This run uses the IHP SG13G2 PDK with a modified .lib file. The gates' delay, capacitance and power values were changed, so the results differ from those of the original IHP SG13G2. The other PDK files (.lef, .gds, wire RC) are unchanged.

File: config.mk
export PLATFORM = ihp-sg13g2
export DESIGN_NAME = wb_arbiter_2m
export DESIGN_NICKNAME = d
export VERILOG_FILES = /design/src/rtl/wb_arbiter_2m.sv
export SDC_FILE = /design/constraint.sdc
export NUM_CORES = 1
export LEC_CHECK = 0
export ABC_AREA = 1
export BUFFER_PORTS_ARGS = -buffer_cell sg13g2_buf_2
export CORE_MARGIN = 18
export CORE_UTILIZATION = 33
export CTS_CLUSTER_SIZE = 8
export DETAILED_ROUTE_END_ITERATION = 12
export HOLD_SLACK_MARGIN = 0.15
export LIB_FILES = /design/modified/sg13g2_stdcell_typ_1p20V_25C.lib
export PLACE_DENSITY_LB_ADDON = 0.12
export SLEW_MARGIN = 10
export SYNTH_ARGS = -nofsm -noshare
export SYNTH_HDL_FRONTEND = slang
export SYNTH_SLANG_ARGS = --single-unit
File: constraint.sdc
create_clock -name wb_clk_i -period 0.8 [get_ports wb_clk_i]
set_input_delay 0.08 -clock wb_clk_i [delete_from_list [all_inputs] [get_ports wb_clk_i]]
set_output_delay 0.08 -clock wb_clk_i [all_outputs]
set_load 0.01 [all_outputs]
File: src/rtl/wb_arbiter_2m.sv
// wb_arbiter_2m: two-master, one-slave Wishbone arbiter with a per-access timeout.
//
// The two masters (m0, m1) share one slave. Only one master owns the bus at a
// time. Ownership lasts for the owner's whole bus cycle (cyc high), and
// ownership alternates round-robin when both masters request together.
// ack, read data and err are returned to the owner only.
// If a strobed access waits TIMEOUT_CYCLES cycles without an ack, the owner
// gets a one-cycle err pulse. This covers accesses to addresses the slave
// never acks.
//
// Ports:
//   wb_clk_i, wb_rst_n_i          clock, asynchronous active-low reset
//   m0_* / m1_*                   master cyc/stb/we/adr/dat in; ack/err/dat out
//   s_cyc_o .. s_dat_o            request muxed from the owner to the slave
//   s_ack_i, s_sta_i, s_dat_i     slave ack, stall and read data
//   grant_o                       one-hot owner {m1, m0}; 00 when idle
//
// Handshake: a slave access is in flight while s_cyc_o & s_stb_o.
// Each cycle with s_ack_i high completes one access for the owner.
// The state is visible on grant_o: 00=IDLE, 01=OWN0, 10=OWN1.
module wb_arbiter_2m #(
  parameter int TIMEOUT_CYCLES = 16
) (
  input  logic        wb_clk_i,
  input  logic        wb_rst_n_i,
  input  logic        m0_cyc_i,
  input  logic        m0_stb_i,
  input  logic        m0_we_i,
  input  logic [31:0] m0_adr_i,
  input  logic [31:0] m0_dat_i,
  output logic        m0_ack_o,
  output logic        m0_err_o,
  output logic [31:0] m0_dat_o,
  input  logic        m1_cyc_i,
  input  logic        m1_stb_i,
  input  logic        m1_we_i,
  input  logic [31:0] m1_adr_i,
  input  logic [31:0] m1_dat_i,
  output logic        m1_ack_o,
  output logic        m1_err_o,
  output logic [31:0] m1_dat_o,
  output logic        s_cyc_o,
  output logic        s_stb_o,
  output logic        s_we_o,
  output logic [31:0] s_adr_o,
  output logic [31:0] s_dat_o,
  input  logic        s_ack_i,
  input  logic        s_sta_i,
  input  logic [31:0] s_dat_i,
  output logic [1:0]  grant_o
);

  localparam int CNT_W = $clog2(TIMEOUT_CYCLES + 1);
  localparam logic [CNT_W-1:0] CNT_LAST = CNT_W'(TIMEOUT_CYCLES - 1);

  typedef enum logic [1:0] {
    IDLE = 2'd0,
    OWN0 = 2'd1,
    OWN1 = 2'd2
  } state_t;

  state_t           state_q, state_d;
  logic             last_owner_q, last_owner_d;
  logic [CNT_W-1:0] cnt_q, cnt_d;
  logic             err_q, err_d;
  logic             own0, own1;
  logic             own_cyc, own_stb;
  logic             waiting;

  assign own0 = (state_q == OWN0);
  assign own1 = (state_q == OWN1);

  // A stalled cycle is still a cycle without an ack.
  // An ack always ends the wait, even when the same cycle is stalled.
  assign waiting = (s_sta_i | ~s_ack_i) & ~s_ack_i;

  always_ff @(posedge wb_clk_i or negedge wb_rst_n_i) begin
    if (!wb_rst_n_i) begin
      state_q      <= IDLE;
      last_owner_q <= 1'b1;   // m0 wins the first tie after reset
      cnt_q        <= '0;
      err_q        <= 1'b0;
    end else begin
      state_q      <= state_d;
      last_owner_q <= last_owner_d;
      cnt_q        <= cnt_d;
      err_q        <= err_d;
    end
  end

  // Next-state logic. A release always passes through IDLE,
  // so two owners are separated by at least one idle cycle.
  always_comb begin
    state_d      = state_q;
    last_owner_d = last_owner_q;
    unique case (state_q)
      IDLE: begin
        if (m0_cyc_i && m1_cyc_i) state_d = last_owner_q ? OWN0 : OWN1;
        else if (m0_cyc_i)        state_d = OWN0;
        else if (m1_cyc_i)        state_d = OWN1;
      end
      OWN0: begin
        if (!m0_cyc_i) begin
          state_d      = IDLE;
          last_owner_d = 1'b0;
        end
      end
      OWN1: begin
        if (!m1_cyc_i) begin
          state_d      = IDLE;
          last_owner_d = 1'b1;
        end
      end
      default: state_d = IDLE;
    endcase
  end

  // Timeout counter. It counts only while an owned strobe is waiting.
  // Any other cycle clears it, and so does the err pulse itself.
  // This means a master that keeps stb high after an err is timed again from 0.
  always_comb begin
    cnt_d = '0;
    err_d = 1'b0;
    if (own_cyc && own_stb && !err_q && waiting) begin
      if (cnt_q == CNT_LAST) err_d = 1'b1;
      else                   cnt_d = cnt_q + CNT_W'(1);
    end
  end

  // Request mux toward the slave and the return path toward the masters.
  always_comb begin
    own_cyc  = 1'b0;
    own_stb  = 1'b0;
    s_we_o   = 1'b0;
    s_adr_o  = '0;
    s_dat_o  = '0;
    m0_dat_o = '0;
    m1_dat_o = '0;
    if (own0) begin
      own_cyc  = m0_cyc_i;
      own_stb  = m0_stb_i;
      s_we_o   = m0_we_i;
      s_adr_o  = m0_adr_i;
      s_dat_o  = m0_dat_i;
      m0_dat_o = s_dat_i;
    end else if (own1) begin
      own_cyc  = m1_cyc_i;
      own_stb  = m1_stb_i;
      s_we_o   = m1_we_i;
      s_adr_o  = m1_adr_i;
      s_dat_o  = m1_dat_i;
      m1_dat_o = s_dat_i;
    end
  end

  assign s_cyc_o  = own_cyc;
  assign s_stb_o  = own_stb & ~err_q;   // no strobe in the err cycle
  assign m0_ack_o = s_ack_i & own0;
  assign m1_ack_o = s_ack_i & own1;
  // If the owner has already dropped cyc, the err is not delivered.
  assign m0_err_o = err_q & own0 & m0_cyc_i;
  assign m1_err_o = err_q & own1 & m1_cyc_i;
  assign grant_o  = {own1, own0};

endmodule

File: ihp-sg13g2_excerpts/config.mk
# From ihp-sg13g2/config.mk (excerpt)
# A value set with ?= is a default, which the design's own settings replace.
export DONT_USE_CELLS += \
sg13g2_lgcp_1 \
sg13g2_sighold \
sg13g2_slgcp_1 \
sg13g2_dfrbp_2
export CORE_MARGIN ?= 17.5
export PLACE_DENSITY ?= 0.65
export MIN_ROUTING_LAYER    ?= Metal2
export MAX_ROUTING_LAYER    ?= Metal5
File: ihp-sg13g2_excerpts/tech.lef
# From ihp-sg13g2/lef/sg13g2_tech.lef (excerpt)
LAYER Metal1
  TYPE ROUTING ;
  DIRECTION HORIZONTAL ;
  PITCH 0.42 ;
  WIDTH 0.16 ;
END Metal1
LAYER Metal2
  TYPE ROUTING ;
  DIRECTION VERTICAL ;
  PITCH 0.48 ;
  WIDTH 0.20 ;
END Metal2
LAYER Metal3
  TYPE ROUTING ;
  DIRECTION HORIZONTAL ;
  PITCH 0.42 ;
  WIDTH 0.20 ;
END Metal3
LAYER Metal4
  TYPE ROUTING ;
  DIRECTION VERTICAL ;
  PITCH 0.48 ;
  WIDTH 0.20 ;
END Metal4
LAYER Metal5
  TYPE ROUTING ;
  DIRECTION HORIZONTAL ;
  PITCH 0.42 ;
  WIDTH 0.20 ;
END Metal5
# From ihp-sg13g2/lef/sg13g2_stdcell.lef (excerpt)
SITE CoreSite
  CLASS CORE ;
  SIZE 0.48 BY 3.78 ;
END CoreSite
File: ihp-sg13g2_excerpts/setRC.tcl
# From ihp-sg13g2/setRC.tcl (excerpt)
# kohm/um and pF/um, for estimates until the routed wires are extracted.
set_layer_rc -layer Metal2 -resistance 2.53519E-03 -capacitance 1.69121E-04
set_layer_rc -layer Metal3 -resistance 1.54329E-03 -capacitance 1.82832E-04
set_layer_rc -layer Metal4 -resistance 6.31424E-04 -capacitance 1.66454E-04
set_layer_rc -layer Metal5 -resistance 6.84051E-04 -capacitance 8.57431E-05
set_wire_rc -signal -resistance 2.07259E-03 -capacitance 1.73072E-04
set_wire_rc -clock -resistance 2.48603E-03 -capacitance 1.44812E-04
File: ihp-sg13g2_excerpts/modified/cells.lib
/* modified .lib (not the original values) */
/* Excerpt of the modified library that the flow read. It holds, for a selection of cell families,
   the type with the most instances after synthesis of run 1. It also covers part of the worst setup
   path after layout of run 1. Some of that path's arcs have their delay table, with only the index
   points near the path's slews and loads. Where several tables fit an arc's edges, the slowest sets
   its delay; tables that set no delay on this path are left out. The other tables are samples, cut
   to their first index points. Everything else is left out. */
/* /design/modified/sg13g2_stdcell_typ_1p20V_25C.lib (modified) */
library (sg13g2_stdcell_typ_1p20V_25C) {
  delay_model : table_lookup;
  capacitive_load_unit (1,pf);
  leakage_power_unit : "1pW";
  time_unit : "1ns";
  voltage_unit : "1V";
  nom_voltage : 1.2;
  power_lut_template (POWER_7x7ds1) {
    variable_1 : input_transition_time;
    variable_2 : total_output_net_capacitance;
  }
  lu_table_template (TIMING_DELAY_7x7ds1) {
    variable_1 : input_net_transition;
    variable_2 : total_output_net_capacitance;
  }
  cell (sg13g2_buf_2) {
    area : 9.072;
    cell_leakage_power : 499.249;
    pin (X) {
      direction : "output";
      function : "A";
      timing () {
        related_pin : "A";
        timing_sense : positive_unate;
        timing_type : combinational;
        cell_rise (TIMING_DELAY_7x7ds1) {
          index_1 ("0.0186, 0.0966, 0.174");
          index_2 ("0.001, 0.0468, 0.078");
          values ( \
            "0.0375658, 0.0845553, 0.113878", \
            "0.0626506, 0.110364, 0.139655", \
            "0.0788811, 0.127587, 0.156923" \
          );
        }
      }
    }
    pin (A) {
      direction : "input";
      capacitance : 0.00185967;
    }
  }
  cell (sg13g2_buf_4) {
    area : 14.5152;
    pin (X) {
      direction : "output";
      function : "A";
      timing () {
        related_pin : "A";
        timing_sense : positive_unate;
        timing_type : combinational;
        cell_rise (TIMING_DELAY_7x7ds1) {
          index_1 ("0.0186, 0.0966");
          index_2 ("0.001, 0.0936, 0.156");
          values ( \
            "0.047478, 0.0981362, 0.127631", \
            "0.0754165, 0.126867, 0.156208" \
          );
        }
      }
    }
    pin (A) {
      direction : "input";
      capacitance : 0.00262853;
    }
  }
  cell (sg13g2_dfrbpq_1) {
    area : 48.9888;
    cell_leakage_power : 1072.08;
    pin (Q) {
      direction : "output";
      function : "IQ";
    }
    pin (CLK) {
      direction : "input";
      capacitance : 0.00207726;
    }
    pin (D) {
      direction : "input";
      capacitance : 0.00106471;
    }
    pin (RESET_B) {
      direction : "input";
      capacitance : 0.00381499;
    }
    ff (IQ,IQN) {
      clear : "RESET_B'";
      clocked_on : "CLK";
      next_state : "D";
    }
  }
  cell (sg13g2_dfrbpq_2) {
    area : 50.8032;
    pin (Q) {
      direction : "output";
      function : "IQ";
      timing () {
        related_pin : "CLK";
        timing_sense : non_unate;
        timing_type : rising_edge;
        cell_rise (TIMING_DELAY_7x7ds1) {
          index_1 ("0.0186, 0.0966, 0.174");
          index_2 ("0.001, 0.0468");
          values ( \
            "0.147382, 0.210536", \
            "0.180425, 0.243571", \
            "0.203029, 0.266161" \
          );
        }
      }
    }
    pin (CLK) {
      direction : "input";
      capacitance : 0.00208429;
    }
    pin (D) {
      direction : "input";
      capacitance : 0.00106746;
    }
    pin (RESET_B) {
      direction : "input";
      capacitance : 0.00384804;
    }
    ff (IQ,IQN) {
      clear : "RESET_B'";
      clocked_on : "CLK";
      next_state : "D";
    }
  }
  cell (sg13g2_inv_1) {
    area : 5.4432;
    cell_leakage_power : 115.926;
    pin (Y) {
      direction : "output";
      function : "!(A)";
      internal_power () {
        related_pin : "A";
        rise_power (POWER_7x7ds1) {
          index_1 ("0.0186, 0.0966, 0.174");
          index_2 ("0.001, 0.0234, 0.039");
          values ( \
            "0.00142727, 0.00183538, 0.00182977", \
            "0.00142684, 0.0016082, 0.00168026", \
            "0.00159932, 0.00155584, 0.00159937" \
          );
        }
      }
    }
    pin (A) {
      direction : "input";
      capacitance : 0.00278143;
    }
  }
  cell (sg13g2_inv_2) {
    area : 7.2576;
    pin (Y) {
      direction : "output";
      function : "!(A)";
      timing () {
        related_pin : "A";
        timing_sense : negative_unate;
        timing_type : combinational;
        cell_fall (TIMING_DELAY_7x7ds1) {
          index_1 ("0.0186, 0.0966");
          index_2 ("0.001, 0.0468");
          values ( \
            "0.0102087, 0.0422835", \
            "0.0201887, 0.0691769" \
          );
        }
      }
    }
    pin (A) {
      direction : "input";
      capacitance : 0.00550463;
    }
  }
  cell (sg13g2_nand2_1) {
    area : 7.2576;
    cell_leakage_power : 164.929;
    pin (Y) {
      direction : "output";
      function : "!(A*B)";
      timing () {
        related_pin : "A";
        timing_sense : negative_unate;
        timing_type : combinational;
        cell_fall (TIMING_DELAY_7x7ds1) {
          index_1 ("0.0186, 0.0966, 0.174");
          index_2 ("0.001, 0.0234");
          values ( \
            "0.0180896, 0.0744852", \
            "0.0317587, 0.0993594", \
            "0.0394636, 0.120719" \
          );
        }
      }
      internal_power () {
        related_pin : "B";
        rise_power (POWER_7x7ds1) {
          index_1 ("0.0186, 0.0966");
          index_2 ("0.001, 0.0234");
          values ( \
            "0.00128516, 0.00138236", \
            "0.00118465, 0.00129268" \
          );
        }
      }
    }
    pin (A) {
      direction : "input";
      capacitance : 0.00196243;
    }
    pin (B) {
      direction : "input";
      capacitance : 0.00202512;
    }
  }
  cell (sg13g2_nor2_1) {
    area : 7.2576;
    cell_leakage_power : 180.773;
    pin (Y) {
      direction : "output";
      function : "!(A+B)";
    }
    pin (A) {
      direction : "input";
      capacitance : 0.00249336;
    }
    pin (B) {
      direction : "input";
      capacitance : 0.00239363;
    }
  }
  cell (sg13g2_nor2_2) {
    area : 10.8864;
    pin (Y) {
      direction : "output";
      function : "!(A+B)";
      timing () {
        related_pin : "B";
        timing_sense : negative_unate;
        timing_type : combinational;
        cell_rise (TIMING_DELAY_7x7ds1) {
          index_1 ("0.0186, 0.0966, 0.174");
          index_2 ("0.001, 0.0234");
          values ( \
            "0.0195684, 0.0625698", \
            "0.0324985, 0.0839425", \
            "0.039152, 0.101816" \
          );
        }
      }
    }
    pin (A) {
      direction : "input";
      capacitance : 0.00475872;
    }
    pin (B) {
      direction : "input";
      capacitance : 0.00459554;
    }
  }
  cell (sg13g2_o21ai_1) {
    area : 9.072;
    cell_leakage_power : 193.759;
    pin (Y) {
      direction : "output";
      function : "!((A1+A2)*B1)";
      timing () {
        related_pin : "B1";
        timing_sense : negative_unate;
        timing_type : combinational;
        when : "(!A1 * A2)";
        cell_rise (TIMING_DELAY_7x7ds1) {
          index_1 ("0.0186, 0.0966");
          index_2 ("0.001, 0.0234, 0.039");
          values ( \
            "0.0259492, 0.102824, 0.154589", \
            "0.0494921, 0.145783, 0.198674" \
          );
        }
      }
      internal_power () {
        related_pin : "B1";
        rise_power (POWER_7x7ds1) {
          index_1 ("0.0186, 0.0966, 0.174");
          index_2 ("0.001, 0.0234, 0.039");
          values ( \
            "0.000949377, 0.00123727, 0.001233", \
            "0.000863401, 0.00110496, 0.00112681", \
            "0.000946523, 0.00102387, 0.00110031" \
          );
        }
      }
    }
    pin (A1) {
      direction : "input";
      capacitance : 0.00246123;
    }
    pin (A2) {
      direction : "input";
      capacitance : 0.00243864;
    }
    pin (B1) {
      direction : "input";
      capacitance : 0.00234303;
    }
  }
  cell (sg13g2_xor2_1) {
    area : 14.5152;
    cell_leakage_power : 471.283;
    pin (X) {
      direction : "output";
      function : "(A^B)";
      timing () {
        related_pin : "A";
        timing_sense : non_unate;
        timing_type : combinational;
        cell_rise (TIMING_DELAY_7x7ds1) {
          index_1 ("0.0186, 0.0966");
          index_2 ("0.001, 0.0234, 0.039");
          values ( \
            "0.0311249, 0.101054, 0.148947", \
            "0.04629, 0.118597, 0.166646" \
          );
        }
      }
    }
    pin (A) {
      direction : "input";
      capacitance : 0.00436641;
    }
    pin (B) {
      direction : "input";
      capacitance : 0.00390306;
    }
  }
}
Results with the modified .lib:
# Word level (Yosys, flattened, before mapping)
# Cells that the tools add are included.
[word_totals]
elab_cells = 58
reg_bits = 9
output_inout_bits = 137
[op_classes]
eq_ne = 6
addsub = 1
n_mux = 27
reduce_logical = 9
n_bitwise = 11
[ops]
columns = ["op", "n"]
rows = [
  ["two-way mux 32 bit", 7],
  ["two-way mux 2 bit", 6],
  ["two-way mux 1 bit", 10],
  ["two-way mux 5 bit", 2],
  ["bitwise AND 1 bit", 8],
  ["case mux 2 bit (3 select lines)", 1],
  ["AND reduction 3 bit", 2],
  ["adder 5 x 1 -> 5 bit (second input constant)", 1],
  ["equality test 5 x 4 -> 1 bit (second input constant)", 1],
  ["logical AND 1 bit", 4],
  ["inequality test 2 bit (second input constant)", 2],
  ["inequality test 4 bit (second input constant)", 1],
  ["equality test 2 x 1 -> 1 bit (second input constant)", 1],
  ["equality test 2 bit (second input constant)", 1],
  ["logical NOT 2 bit", 1],
  ["inverter 1 bit", 2],
  ["case mux 1 bit (2 select lines)", 1],
  ["nonzero test 2 bit", 1],
  ["logical NOT 1 bit", 1],
  ["OR 1 bit", 1],
]

# Depth between registers and ports, before layout
# Gate-level depths: netlist of run 1.
[logic_depth]
depth_word = 7
mapped_depth = 7

# Worst setup path after synthesis of run 1
# OpenSTA, ideal clock, no wires.
[synth_timing]
path_type = "register to output"
from = "reg state_q[0]"
to = "out s_adr_o[24]"
path_stages_with_launch = 5
setup_slack_ns = 0.287
t_required_ns = 0.720
t_arrival_ns = 0.433
path_buffers = 2
path_cell_list = "dfrbpq_1 > nand2_1 > buf_4 > buf_2 > o21ai_1"
[synth_via]
elab_chain_cells = 3
elab_cells_between_ends = 4
cone_classes = "eq/ne (2); mux (2)"
[synth_lines]
columns = ["element", "line_no", "rtl"]
rows = [
  ["start, declared", "62", "state_t state_q, state_d;"],
  ["start signal, assigned", "84", "state_q <= state_d;"],
  ["equality test 2 bit", "71", "assign own1 = (state_q == OWN1);"],
  ["two-way mux 32 bit", "146", "end else if (own1) begin"],
  ["two-way mux 32 bit (*)", "139", "if (own0) begin"],
  ["end, declared", "45", "output logic [31:0] s_adr_o,"],
]
# Mark *: on every way between the ends. The rest lies on a longest branch, timed or not.

# Worst setup path after layout of run 1
[layout_timing]
from = "reg state_q[1]"
to = "out s_adr_o[5]"
# Same word-level chain as after synthesis.

# The excerpt's cells in the synthesized netlist of run 1
[synth_cell_usage]
columns = ["cell", "n", "area_um2"]
rows = [
  ["inv_1", 105, 571.5],
  ["nand2_1", 82, 595.1],
  ["nor2_1", 71, 515.3],
  ["o21ai_1", 66, 598.8],
  ["buf_2", 14, 127.0],
  ["dfrbpq_1", 9, 440.9],
  ["buf_4", 2, 29.0],
  ["xor2_1", 2, 29.0],
  ["inv_2", 2, 14.5],
  ["nor2_2", 1, 10.9],
  ["other types (7)", 23, 203.2],
  ["all cells", 377, 3135.3],
]

# Cell delays on the worst setup path of the routed design of run 1
# With extracted wires. A load is pins plus wire; the timer also models wire resistance, so a delay can differ from the table's value at that load.
[layout_path_start]
path_type = "register to output"
launch_clk_at_ns = 0.1047
[layout_arcs]
columns = ["cell", "arc", "edges", "input_wire_delay_ns", "input_transition_ns", "fanout", "load_pF", "cell_delay_ns"]
rows = [
  ["dfrbpq_2", "CLK->Q", "rise->rise", 0.0000, 0.0228, 4, 0.0158, 0.1695],
  ["inv_2", "A->Y", "rise->fall", 0.0001, 0.0396, 3, 0.0148, 0.0239],
  ["nor2_2", "B->Y", "fall->rise", 0.0000, 0.0184, 6, 0.0228, 0.0611],
  ["buf_4", "A->X", "rise->rise", 0.0004, 0.0685, 7, 0.0256, 0.0787],
  ["buf_2", "A->X", "rise->rise", 0.0006, 0.0286, 8, 0.0283, 0.0686],
  ["nand2_1", "A->Y", "rise->fall", 0.0003, 0.0449, 1, 0.0036, 0.0296],
  ["o21ai_1", "B1->Y", "fall->rise", 0.0000, 0.0220, 1, 0.0066, 0.0464],
  ["buf_2", "A->X", "rise->rise", 0.0001, 0.0985, 1, 0.0153, 0.0778],
]
[layout_path_end]
t_arrival_ns = 0.6624
t_required_ns = 0.7200
setup_slack_ns = 0.0576

Results with the modified .lib:
==> results of run 1 <==
[Yosys cell counts]
library cell	count	area, um2
sg13g2_inv_1	105	572
sg13g2_nand2_1	82	595
sg13g2_nor2_2	1	10.9
sg13g2_nor3_1	6	54.4
sg13g2_nand2b_1	1	9.07
sg13g2_xor2_1	2	29.0
sg13g2_dfrbpq_1	9	441
sg13g2_inv_2	2	14.5
sg13g2_buf_2	14	127
sg13g2_nor2b_1	2	18.1
sg13g2_xnor2_1	1	14.5
sg13g2_nand2_2	1	10.9
sg13g2_o21ai_1	66	599
sg13g2_buf_4	2	29.0
sg13g2_buf_1	7	50.8
sg13g2_nor2_1	71	515
sg13g2_nand3_1	5	45.4
[what timing repair did]
action / CTS / global route
hold buffers: 4 / 0
hold endpoints to repair: 11 / 0
cloned: 0 / 0
setup endpoints to repair: 15 / 83
pin swaps: 0 / 3
gates resized for setup: 1 / 11
setup buffers: 0 / 3
[final timing paths]
kind                                        start                  to  slack, ns
max                        state_q[1]$_DFFE_PN0P_          s_adr_o[5]       0.06
min                                      m1_stb_i  cnt_q[2]$_DFF_PN0_       0.17
max in group asynchronous              wb_rst_n_i     err_q$_DFF_PN0_       0.31
min reg2reg                    cnt_q[4]$_DFF_PN0_  cnt_q[4]$_DFF_PN0_       0.23
max reg2reg                state_q[1]$_DFFE_PN0P_  cnt_q[3]$_DFF_PN0_       0.16
min in group asynchronous              wb_rst_n_i  cnt_q[4]$_DFF_PN0_       0.35
[through the flow]
step | total power (uW) | worst slack (ns)
global placement | 4380 | 0.125
global route | 5210 | -0.00349
CTS | 4670 | 0.0159
detailed placement | 4450 | 0.102
finish | 4730 | 0.0576
floorplan | 2490 | 0.287
[tightest hold or removal path, cell delays in order]
cell	delay, ns
sg13g2_buf_2	0.04
sg13g2_nand3_1	0.02
sg13g2_nand2_1	0.03
sg13g2_nand2_1	0.05
sg13g2_nor3_1	0.03
[power breakdown]
group          switching [uW]  internal, uW
clock network            83.2          98.1
registers                41.9           604
logic                    2590          1310
[layout make-up]
class / count / area (um2)
Timing Repair Buffer: 350 / 3170
Fill cell: 564 / 3000
Inverter: 107 / 586
Sequential cell: 9 / 445
Clock buffer: 4 / 52.6
Multi-Input combinational cell: 238 / 1910
[cells by family (layout without fill, tap and decap cells)]
family                    count (synthesis)  after routing  synth area share (%)
and+or+nand+nor                         169            169                  40.2
xor gates and xnor gates                  3              3                  1.39
DFF                                       9              9                  14.1
buffers and inverters                   130            461                  25.3
AOI/OAI and AO/OA                        66             66                  19.1
[flip-flops by register name, summed over array words and instances, names as in the netlist]
signal and cells:
cnt_q 5, err_q 1, last_owner_q 1, state_q 2
[metal layers]
metal / up-vias / global-route usage, % / wire (um)
Metal2: 1412 / 30.5 / 8770
Metal3: 71 / 19.8 / 7720
Metal5: - / 0 / 0
Metal4: 0 / 0 / 357
Metal1: 1751 / - / -
==> impl_results.rst, run 1 <==
.. list-table::
   :header-rows: 1

   * - Metric
     - Value
   * - Outcome
     - finished clean
   * - Power per unit of standard cell area
     - 768 mW/mm2
   * - Vias in the first global route
     - 3126
   * - Post-synthesis cell area
     - 0.00314 mm2
   * - Total Routed Length
     - 16800 um
   * - Critical path buffer and inverter count
     - 4
   * - Worst IR Drop VDD
     - 12.2 mV
   * - WP depth
     - 7
   * - Critical Path End Type
     - output port
   * - Initial drt markers
     - 185
   * - Horizontal extent of the die
     - 133 um
   * - Number of sinks on the clock net
     - 9
   * - Number of library cell types mapped by synthesis
     - 17
   * - Share of synthesized area occupied by flip-flops and latches
     - 14.1%
   * - Well Taps
     - 0
   * - Number of setup violations in the final report
     - 0
   * - Critical path arrival
     - 0.66 ns
   * - Hold/Removal Path Class
     - input port to flip-flop
   * - Final period utilization
     - 92.8%
   * - Classification of the worst setup path
     - flip-flop to output port
   * - Post-DP HPWL
     - 15400 um
   * - Critical Path Source Type
     - flip-flop
   * - Initial core utilization
     - 34.2%
   * - Slew Limit Headroom
     - 95.8%
   * - Cell depth of the worst hold path
     - 5
   * - Clock Path Buffers
     - 2
   * - Post-route cell area
     - 0.00616 mm2
   * - Reported leakage power
     - 0.562 uW
   * - Per-cell routed wire length
     - 23.8 um
   * - Highest attainable clock frequency
     - 1350 MHz
   * - Number of nets at the end of the flow
     - 879
   * - Non-Filler Instances
     - 708
   * - Floorplan Core Area
     - 0.00916 mm2
   * - Die Y
     - 133 um
   * - Row count
     - 25
   * - Area growth from synthesis to final layout
     - 96.5%
   * - Max-Cap Viols
     - 0
   * - Routed via count divided by cell count
     - 4.57
   * - CTS Root Cell
     - sg13g2_buf_4
   * - Quantity of I/O buffers inserted on ports
     - 305
   * - Setup TNS
     - 0 ns
   * - CTS HTree Levels
     - 1
   * - Overflow left after global routing
     - 0
   * - Worst-path clk slew
     - 0.02 ns
   * - Final hold violation count
     - 0
   * - Ordered list of cells on the worst path
     - inv_2 -> nor2_2 -> buf_4 -> buf_2 -> nand2_1 -> o21ai_1 -> buf_2
   * - Total instance count after detailed placement
     - 697
   * - DRC violations left
     - 0
   * - Number of antenna violations at the first check in global routing
     - 0
   * - Full die area
     - 0.0178 mm2
   * - Number of vias after detailed routing
     - 3234
   * - TritonCTS clock tree
     - built
   * - Most common cell after layout, fill and taps aside
     - sg13g2_buf_2
   * - Post-synthesis area per instance
     - 8.32 um2
   * - Worst path top cell family by delay
     - buffers and inverters
   * - Global-route wire length before repair
     - 23500 um
   * - Antenna violation net count after detailed routing
     - 0
   * - Synthesized instance count
     - 377
   * - Final hold slack
     - 0.168 ns
   * - End-of-flow core utilization
     - 67.2%
   * - Final weighted congestion of routability-driven global placement
     - 0.674
   * - Critical-path top delay cell
     - sg13g2_dfrbpq_2
   * - Count of final max-slew check failures
     - 0
   * - Slew at the pin closest to its max-slew limit
     - 0.106 ns
   * - Total of warnings raised by yosys
     - 1
   * - Post-layout min period
     - 0.742 ns
   * - Slowest cell delay on critical path
     - 0.17 ns
   * - Count of state elements after synthesis
     - 9
   * - Diodes inserted
     - 0
   * - Depth of the worst register-to-register path
     - 7
   * - Global-route usage over all layers
     - 12.3%
   * - Top Ports
     - 307
   * - Cell repeated most along the worst path
     - sg13g2_buf_2
   * - TritonRoute pass-1 iters
     - 4
   * - Worst-path maximum fanout
     - 8
   * - CP Data Required Time
     - 0.72 ns
   * - Synthesized net count
     - 547
   * - Num CTS Buffers
     - 3
   * - Skew final
     - 0.00110 ns
   * - Pin count of the biggest net entering global routing
     - 9
   * - Number of max-fanout violations in the final report
     - 0
   * - Placed inst area
     - 0.00599 mm2
   * - Clock latency at the later pin of the worst-skew pair
     - 0.10 ns
   * - Leading cell types in the layout, fill and taps excluded
     - sg13g2_buf_2, sg13g2_inv_1, sg13g2_nand2_1, sg13g2_nor2_1, sg13g2_o21ai_1
   * - Share of final-layout standard cells stronger than drive strength 1
     - 47.0%
No activity file was read; power rests on OpenSTA's default activity.
==> run 2, diff against run 1 <==
--- a/config.mk
+++ b/config.mk
@@ -8,7 +8,8 @@
 export ABC_AREA = 1
 export BUFFER_PORTS_ARGS = -buffer_cell sg13g2_buf_2
 export CORE_MARGIN = 18
-export CORE_UTILIZATION = 33
+export CORE_UTILIZATION = 35
+export CTS_BUF_LIST = sg13g2_buf_4 sg13g2_buf_8
 export CTS_CLUSTER_SIZE = 8
 export DETAILED_ROUTE_END_ITERATION = 12
 export HOLD_SLACK_MARGIN = 0.15
==> constraint.sdc (replaced) <==
create_clock -name wb_clk_i -period 1 [get_ports wb_clk_i]
set_input_delay 0.1 -clock wb_clk_i [delete_from_list [all_inputs] [get_ports wb_clk_i]]
set_output_delay 0.1 -clock wb_clk_i [all_outputs]
set_load 0.01 [all_outputs]
Results with the modified .lib:
==> impl_results.rst, run 2 (same netlist as run 1, synthesis figures left out) <==
.. list-table::
   :header-rows: 1

   * - Metric
     - Value
   * - Number of sinks on the clock net
     - 9 (unchanged)
   * - Net switching power of the design
     - 2170 uW (-20%)
   * - Clock Path Buffers
     - 2 (unchanged)
   * - Leading cell types in the layout, fill and taps excluded
     - sg13g2_buf_2, sg13g2_inv_1, sg13g2_nand2_1, sg13g2_nor2_1, sg13g2_o21ai_1
   * - Antenna violation net count after detailed routing
     - 0 (unchanged)
   * - Quantity of I/O buffers inserted on ports
     - 305 (unchanged)
   * - Initial core utilization
     - 36.7% (+2.5 points)
   * - Well Taps
     - 0 (unchanged)
   * - DRC violations left
     - 0 (unchanged)
   * - Slew at the pin closest to its max-slew limit
     - 0.0979 ns (-0.00768 ns)
   * - Worst IR Drop VDD
     - 13.7 mV (+12%)
   * - Outcome
     - finished clean
   * - Vias in the first global route
     - 3156 (+0.96%)
   * - Top Ports
     - 307 (unchanged)
   * - Reported leakage power
     - 0.490 uW (-13%)
   * - Routed via count divided by cell count
     - 4.71 (+3.1%)
   * - Setup repair after global routing missed its margin
     - false
   * - Critical Path Source Type
     - flip-flop
   * - CTS Root Cell
     - sg13g2_buf_4
   * - Num CTS Buffers
     - 3 (unchanged)
   * - Ordered list of cells on the worst path
     - nand2_1 -> buf_2 -> buf_2 -> buf_1 -> o21ai_1 -> buf_2
   * - Register ranked first by flip-flop count
     - cnt_q
   * - Slowest cell delay on critical path
     - 0.18 ns (about the same)
   * - CP Data Required Time
     - 0.90 ns (+0.18 ns)
   * - Final weighted congestion of routability-driven global placement
     - 0.659 (-2.2%)
   * - Full die area
     - 0.0171 mm2 (-4.2%)
   * - Global-route wire length before repair
     - 24200 um (+3.2%)
   * - TritonCTS clock tree
     - built
   * - Area growth from synthesis to final layout
     - 94.2%
   * - Number of antenna violations at the first check in global routing
     - 0 (unchanged)
   * - Fillers
     - 495 (-12%)
   * - Power per unit of standard cell area
     - 613 mW/mm2 (-20%)
   * - Multi-input gate area
     - 0.00190 mm2 (-0.19%)
   * - Share of total power in the clock network
     - 4.0% (+0.2 points)
   * - Number of vias after detailed routing
     - 3306 (+2.2%)
   * - Horizontal extent of the die
     - 131 um (-2.1%)
   * - Overflow left after global routing
     - 0 (unchanged)
   * - Initial drt markers
     - 196 (+5.9%)
   * - Clock latency at the later pin of the worst-skew pair
     - 0.10 ns (about the same)
   * - Number of max-fanout violations in the final report
     - 0 (unchanged)
   * - Most common cell after layout, fill and taps aside
     - sg13g2_buf_2
   * - Final period utilization
     - 87.1%
   * - Register share of total power
     - 13.6% (about the same)
   * - Worst-path clk slew
     - 0.02 ns (about the same)
   * - Number of setup violations in the final report
     - 0 (unchanged)
   * - Worst-path maximum fanout
     - 8 (unchanged)
   * - Diodes inserted
     - 0 (unchanged)
   * - Count of final max-slew check failures
     - 0 (unchanged)
   * - Slew Limit Headroom
     - 96.1% (+0.31 points)
   * - Registers with the most flip-flops
     - cnt_q: 5 flops, state_q: 2 flops
   * - Post-DP HPWL
     - 15500 um (+0.49%)
   * - Critical path arrival
     - 0.77 ns (+0.11 ns)
   * - Critical Path End Type
     - output port
   * - Per-cell routed wire length
     - 24.1 um (+1.5%)
   * - Global-route usage over all layers
     - 12.9% (+0.64 points)
   * - Pin count of the biggest net entering global routing
     - 9 (unchanged)
   * - Number of flip-flops in the largest register
     - 5 (unchanged)
   * - Skew final
     - 0.000267 ns (-0.000838 ns)
   * - Switching share of power
     - 58.2% (+0.89 points)
   * - Critical-path top delay cell
     - sg13g2_dfrbpq_1
   * - Floorplan Core Area
     - 0.00853 mm2 (-6.9%)
   * - Row count
     - 24 (-4.0%)
   * - Post-layout min period
     - 0.871 ns
   * - Max-Cap Viols
     - 0 (unchanged)
   * - Pint
     - 1560 uW (-23%)
   * - Post-CTS Hold Buffers
     - 5 (+1)
   * - Share of final-layout standard cells stronger than drive strength 1
     - 45.2% (-1.9 points)
   * - Die Y
     - 131 um (-2.1%)
   * - Cell repeated most along the worst path
     - sg13g2_buf_2
   * - Critical path buffer and inverter count
     - 4 (unchanged)
   * - Hold/Removal Path Class
     - input port to flip-flop
   * - Post-CTS setup-driven buffer insertion count
     - 0 (unchanged)
   * - CTS HTree Levels
     - 1 (unchanged)
   * - Final hold violation count
     - 0 (unchanged)
   * - Post-CTS Resized
     - 0 (-1)
   * - Reg-to-reg slack, setup
     - 0.31 ns (+0.15 ns)
   * - Worst path top cell family by delay
     - buffers and inverters
   * - Total Routed Length
     - 17000 um (+0.62%)
   * - Setup TNS
     - 0 ns (unchanged)
   * - TritonRoute pass-1 iters
     - 4 (unchanged)
   * - Highest attainable clock frequency
     - 1150 MHz
   * - Part of the total power dissipated in combinational logic
     - 82.3% (-0.2 points)
   * - Power Total
     - 3730 uW (-21%)
   * - Number of nets at the end of the flow
     - 873 (-0.68%)
   * - Classification of the worst setup path
     - flip-flop to output port
   * - Area used by sequential logic in the layout
     - 441 um2 (-0.82%)
run 2: cell count changes in the layout (fill, tap and decap cells not counted), sizes merged:
cell and change:
buf -7, dlygate4sd3 +1
run 2: tightest hold or removal path: stages:
cell and delay, ns:
sg13g2_buf_2 0.04, sg13g2_nand3_1 0.02, sg13g2_nand2_1 0.02, sg13g2_nand2_1 0.06
sg13g2_nor3_1 0.03
run 2: final timing paths:
check                                        from                       end  depth (start not counted)
min in group asynchronous              wb_rst_n_i        cnt_q[2]$_DFF_PN0_                          2
min                                      m0_stb_i        cnt_q[3]$_DFF_PN0_                          5
min reg2reg                    cnt_q[4]$_DFF_PN0_        cnt_q[4]$_DFF_PN0_                          2
max reg2reg                state_q[0]$_DFFE_PN0P_  last_owner_q$_DFFE_PN1P_                          6
max                        state_q[0]$_DFFE_PN0P_               s_dat_o[16]                          6
max in group asynchronous              wb_rst_n_i  last_owner_q$_DFFE_PN1P_                          3
run 2: metal layers:
| metal | track usage [%] | wire length (um) | up-vias |
|---|---|---|---|
| Metal5 | 0 | 0 | - |
| Metal3 | 21.6 | 8040 | 60 |
| Metal1 | - | - | 1740 |
| Metal2 | 31.2 | 8680 | 1506 |
| Metal4 | 0 | 228 | 0 |
run 2: cell type report:
cell class                 count  area share (%)
timing repair buffer         344            51.0
multi-input combinational    238            31.2
inverter                     107            9.62
sequential                     9            7.24
clock buffer                   4           0.954
run 2: through the flow:
stage,util [%],area (um2),cells,hold slack (ns),setup WS (ns)
2_1_floorplan,-,3140,377,0.165,0.467
3_3_place_gp,69.7,5950,693,0.209,0.248
3_5_place_dp,69.7,5950,693,0.213,0.243
4_1_cts,71.3,6090,702,0.186,0.128
5_1_grt,71.3,6090,702,0.198,0.0508
6_report,71.3,6090,702,0.193,0.129
run 2: power by group through the flow:
stage          logic, uW  registers (uW)  clock network, uW
4_1_cts             3060             509                156
6_report            3070             509                151
3_5_place_dp        3030             512                  0
2_1_floorplan       1490             503                  0
5_1_grt             3440             514                172
3_3_place_gp        2980             509                  0
==> run 3, diff against run 2 <==
--- a/config.mk
+++ b/config.mk
@@ -12,9 +12,10 @@
 export CTS_BUF_LIST = sg13g2_buf_4 sg13g2_buf_8
 export CTS_CLUSTER_SIZE = 8
 export DETAILED_ROUTE_END_ITERATION = 12
+export GPL_TIMING_DRIVEN = 0
 export HOLD_SLACK_MARGIN = 0.15
 export LIB_FILES = /design/modified/sg13g2_stdcell_typ_1p20V_25C.lib
-export PLACE_DENSITY_LB_ADDON = 0.12
+export PLACE_DENSITY = 0.89
 export SLEW_MARGIN = 10
 export SYNTH_ARGS = -nofsm -noshare
 export SYNTH_HDL_FRONTEND = slang
Results with the modified .lib:
==> impl_results.rst, run 3 (same netlist as run 1, synthesis figures left out) <==
.. list-table::
   :header-rows: 1

   * - Metric
     - Value
   * - Final weighted congestion of routability-driven global placement
     - 0.665 (+0.96%)
   * - Source of the worst hold timing path
     - m0_stb_i
   * - Depth of the worst register-to-register path
     - 6 (unchanged)
   * - Share of total power in the clock network
     - 4.0% (about the same)
   * - Share of final-layout standard cells stronger than drive strength 1
     - 46.9% (+1.8 points)
   * - Pin count of the biggest net entering global routing
     - 9 (unchanged)
   * - Antenna violation net count after detailed routing
     - 0 (unchanged)
   * - TritonCTS clock tree
     - built
   * - Number of max-fanout violations in the final report
     - 0 (unchanged)
   * - Overflow left after global routing
     - 0 (unchanged)
   * - Area growth from synthesis to final layout
     - 97.6%
   * - Clock Path Buffers
     - 2 (unchanged)
   * - Hold/Removal Path Class
     - input port to flip-flop
   * - Power per unit of standard cell area
     - 624 mW/mm2 (+1.8%)
   * - Post-layout min period
     - 0.929 ns (+0.0580 ns)
   * - Net switching power of the design
     - 2230 uW (+2.6%)
   * - CP Data Required Time
     - 0.90 ns (about the same)
   * - Global-route usage over all layers
     - 13.4% (+0.52 points)
   * - Full die area
     - 0.0171 mm2 (unchanged)
   * - Non-Filler Instances
     - 712 (+1.4%)
   * - Global-route track usage on Metal4
     - 0.0825% (+0.083 points)
   * - Pint
     - 1630 uW (+4.8%)
   * - Classification of the worst setup path
     - flip-flop to output port
   * - Total instance count after detailed placement
     - 704 (+1.6%)
   * - Number of sinks on the clock net
     - 9 (unchanged)
   * - Number of antenna violations at the first check in global routing
     - 0 (unchanged)
   * - Register share of total power
     - 13.1% (-0.5 points)
   * - Initial core utilization
     - 36.7% (unchanged)
   * - Reported leakage power
     - 0.490 uW (about the same)
   * - Per-cell routed wire length
     - 24.8 um (+2.5%)
   * - Launch instance of the worst register-to-register path
     - state_q[1]$_DFFE_PN0P_
   * - CTS Root Cell
     - sg13g2_buf_4
   * - Cell depth of the worst hold path
     - 5 (unchanged)
   * - Top Ports
     - 307 (unchanged)
   * - Final hold violation count
     - 0 (unchanged)
   * - Number of setup violations in the final report
     - 0 (unchanged)
   * - Post-DP HPWL
     - 16100 um (+4.1%)
   * - Diodes inserted
     - 0 (unchanged)
   * - Critical path arrival
     - 0.83 ns (+0.06 ns)
   * - Setup TNS
     - 0 ns (unchanged)
   * - Number of flip-flops in the largest register
     - 5 (unchanged)
   * - Critical-path top delay cell
     - sg13g2_dfrbpq_1
   * - Worst hold path endpoint
     - cnt_q[1]$_DFF_PN0_
   * - Capture instance of the worst register-to-register path
     - err_q$_DFF_PN0_
   * - Max-Cap Viols
     - 0 (unchanged)
   * - Highest attainable clock frequency
     - 1080 MHz (-6.2%)
   * - Skew final
     - 0.000244 ns (-0.0000230 ns)
   * - Worst IR Drop VDD
     - 26.6 mV (+95%)
   * - Total Routed Length
     - 17600 um (+4.0%)
   * - Well Taps
     - 0 (unchanged)
   * - Critical path buffer and inverter count
     - 8 (+4)
   * - Fillers
     - 461 (-6.9%)
   * - Cell repeated most along the worst path
     - sg13g2_buf_2
   * - Vias in the first global route
     - 3209 (+1.7%)
   * - Die Y
     - 131 um (unchanged)
   * - Registers with the most flip-flops
     - cnt_q: 5 flops, state_q: 2 flops
   * - Slew at the pin closest to its max-slew limit
     - 0.123 ns (+0.0250 ns)
   * - Metal3 track demand over resource
     - 21.1% (-0.51 points)
   * - Worst-path maximum fanout
     - 8 (unchanged)
   * - Number of vias after detailed routing
     - 3425 (+3.6%)
   * - Floorplan Core Area
     - 0.00853 mm2 (unchanged)
   * - Reg-to-reg slack, setup
     - 0.43 ns (+0.12 ns)
   * - Horizontal extent of the die
     - 131 um (unchanged)
   * - TritonRoute pass-1 iters
     - 5 (+1)
   * - Global-route wire length before repair
     - 25100 um (+3.5%)
   * - Clock latency at the later pin of the worst-skew pair
     - 0.10 ns (about the same)
   * - Outcome
     - finished clean
   * - Register ranked first by flip-flop count
     - cnt_q
   * - Final period utilization
     - 92.9% (+5.8 points)
   * - DRC violations left
     - 0 (unchanged)
   * - Routed via count divided by cell count
     - 4.81 (+2.1%)
   * - CTS HTree Levels
     - 1 (unchanged)
   * - Count of final max-slew check failures
     - 0 (unchanged)
   * - Post-CTS setup-driven buffer insertion count
     - 0 (unchanged)
   * - Critical Path Source Type
     - flip-flop
   * - Metal2 usage in global routing
     - 34.2% (+3.1 points)
   * - Slew Limit Headroom
     - 95.1% (-1.0 points)
   * - Part of the total power dissipated in combinational logic
     - 82.9% (+0.6 points)
   * - Worst-path clk slew
     - 0.02 ns (about the same)
   * - Switching share of power
     - 57.7% (-0.50 points)
   * - Quantity of I/O buffers inserted on ports
     - 305 (unchanged)
   * - Ordered list of cells on the worst path
     - inv_2 -> nand2_1 -> buf_4 -> buf_1 -> buf_2 -> buf_2 -> buf_2 -> buf_2 -> nor2_1 -> buf_2
   * - Slowest cell delay on critical path
     - 0.18 ns (about the same)
   * - Power Total
     - 3870 uW (+3.5%)
   * - Critical Path End Type
     - output port
   * - Row count
     - 24 (unchanged)
   * - Most common cell after layout, fill and taps aside
     - sg13g2_buf_2
   * - Initial drt markers
     - 315 (+61%)
   * - Leading cell types in the layout, fill and taps excluded
     - sg13g2_buf_2, sg13g2_inv_1, sg13g2_nand2_1, sg13g2_nor2_1, sg13g2_o21ai_1
   * - Worst path top cell family by delay
     - buffers and inverters
   * - Num CTS Buffers
     - 3 (unchanged)
   * - Number of nets at the end of the flow
     - 883 (+1.1%)
   * - Top Usage Layer GRT
     - Metal2
   * - Setup repair after global routing missed its margin
     - false
-- run 3: changes by cell type in the layout (fill, tap and decap cells not counted) --
cell                  before  now
sg13g2_buf_1              30   24
sg13g2_dlygate4sd3_1       5    4
sg13g2_buf_4               4    6
sg13g2_buf_2             309  324
-- run 3: worst max path at each step --
| stage | cells after the start | from | slack, ns | to |
|---|---|---|---|---|
| floorplan | 4 | state_q[0]$_DFFE_PN0P_ | 0.47 | s_adr_o[24] |
| global placement | 7 | state_q[1]$_DFFE_PN0P_ | 0.30 | s_adr_o[10] |
| detailed placement | 10 | state_q[1]$_DFFE_PN0P_ | 0.09 | m0_dat_o[14] |
| CTS | 10 | state_q[1]$_DFFE_PN0P_ | 0.03 | m0_dat_o[14] |
| global route | 10 | state_q[1]$_DFFE_PN0P_ | 0.008 | m0_dat_o[27] |
| finish | 10 | state_q[1]$_DFFE_PN0P_ | 0.07 | m0_dat_o[14] |
-- run 3: layout make-up --
type                            count  area (um2)  share of cell area (%)
Timing Repair Buffer              331        3000                    48.4
Multi-Input combinational cell    238        1900                    30.7
Clock buffer                        4        58.1                   0.937
Buffer                             23         207                    3.34
Inverter                          107         586                    9.46
Sequential cell                     9         441                    7.12
-- run 3: power by group through the flow --
stage               registers (uW)  logic (uW)  clock network [uW]
detailed placement             511        3160                   0
finish                         507        3200                 154
global placement               507        2950                   0
CTS                            508        3180                 156
global route                   514        3570                 173
floorplan                      503        1490                   0
-- run 3: through the flow --
step | hold WS [ns] | util, % | setup slack, ns | instance area (um2)
floorplan | 0.165 | - | 0.467 | 3140
global placement | 0.208 | 69.2 | 0.299 | 5900
detailed placement | 0.211 | 71.0 | 0.0938 | 6060
CTS | 0.191 | 72.5 | 0.0279 | 6190
global route | 0.203 | 72.6 | 0.00785 | 6190
finish | 0.195 | 72.6 | 0.0708 | 6190
-- run 3: per-layer routing --
metal / wire length [um] / part of all wire, % / vias to the layer above
Metal2: 8740 / 50 / 1523
Metal3: 7980 / 45 / 139
Metal1: - / - / 1763
Metal4: 912 / 5.2 / 0
Metal5: 0 / 0 / -
-- run 3: worst min-delay path, delay by kind of cell --
family / cells / cell delay, ns
simple gates: 4 / 0.13
buf+inv: 1 / 0.04
-- run 3: what timing repair did --
item,in CTS,in global routing
gates cloned,0,0
setup endpoints to repair,16,21
endpoints found under the hold margin,10,0
hold buffers,4,0
gates resized for setup,1,4
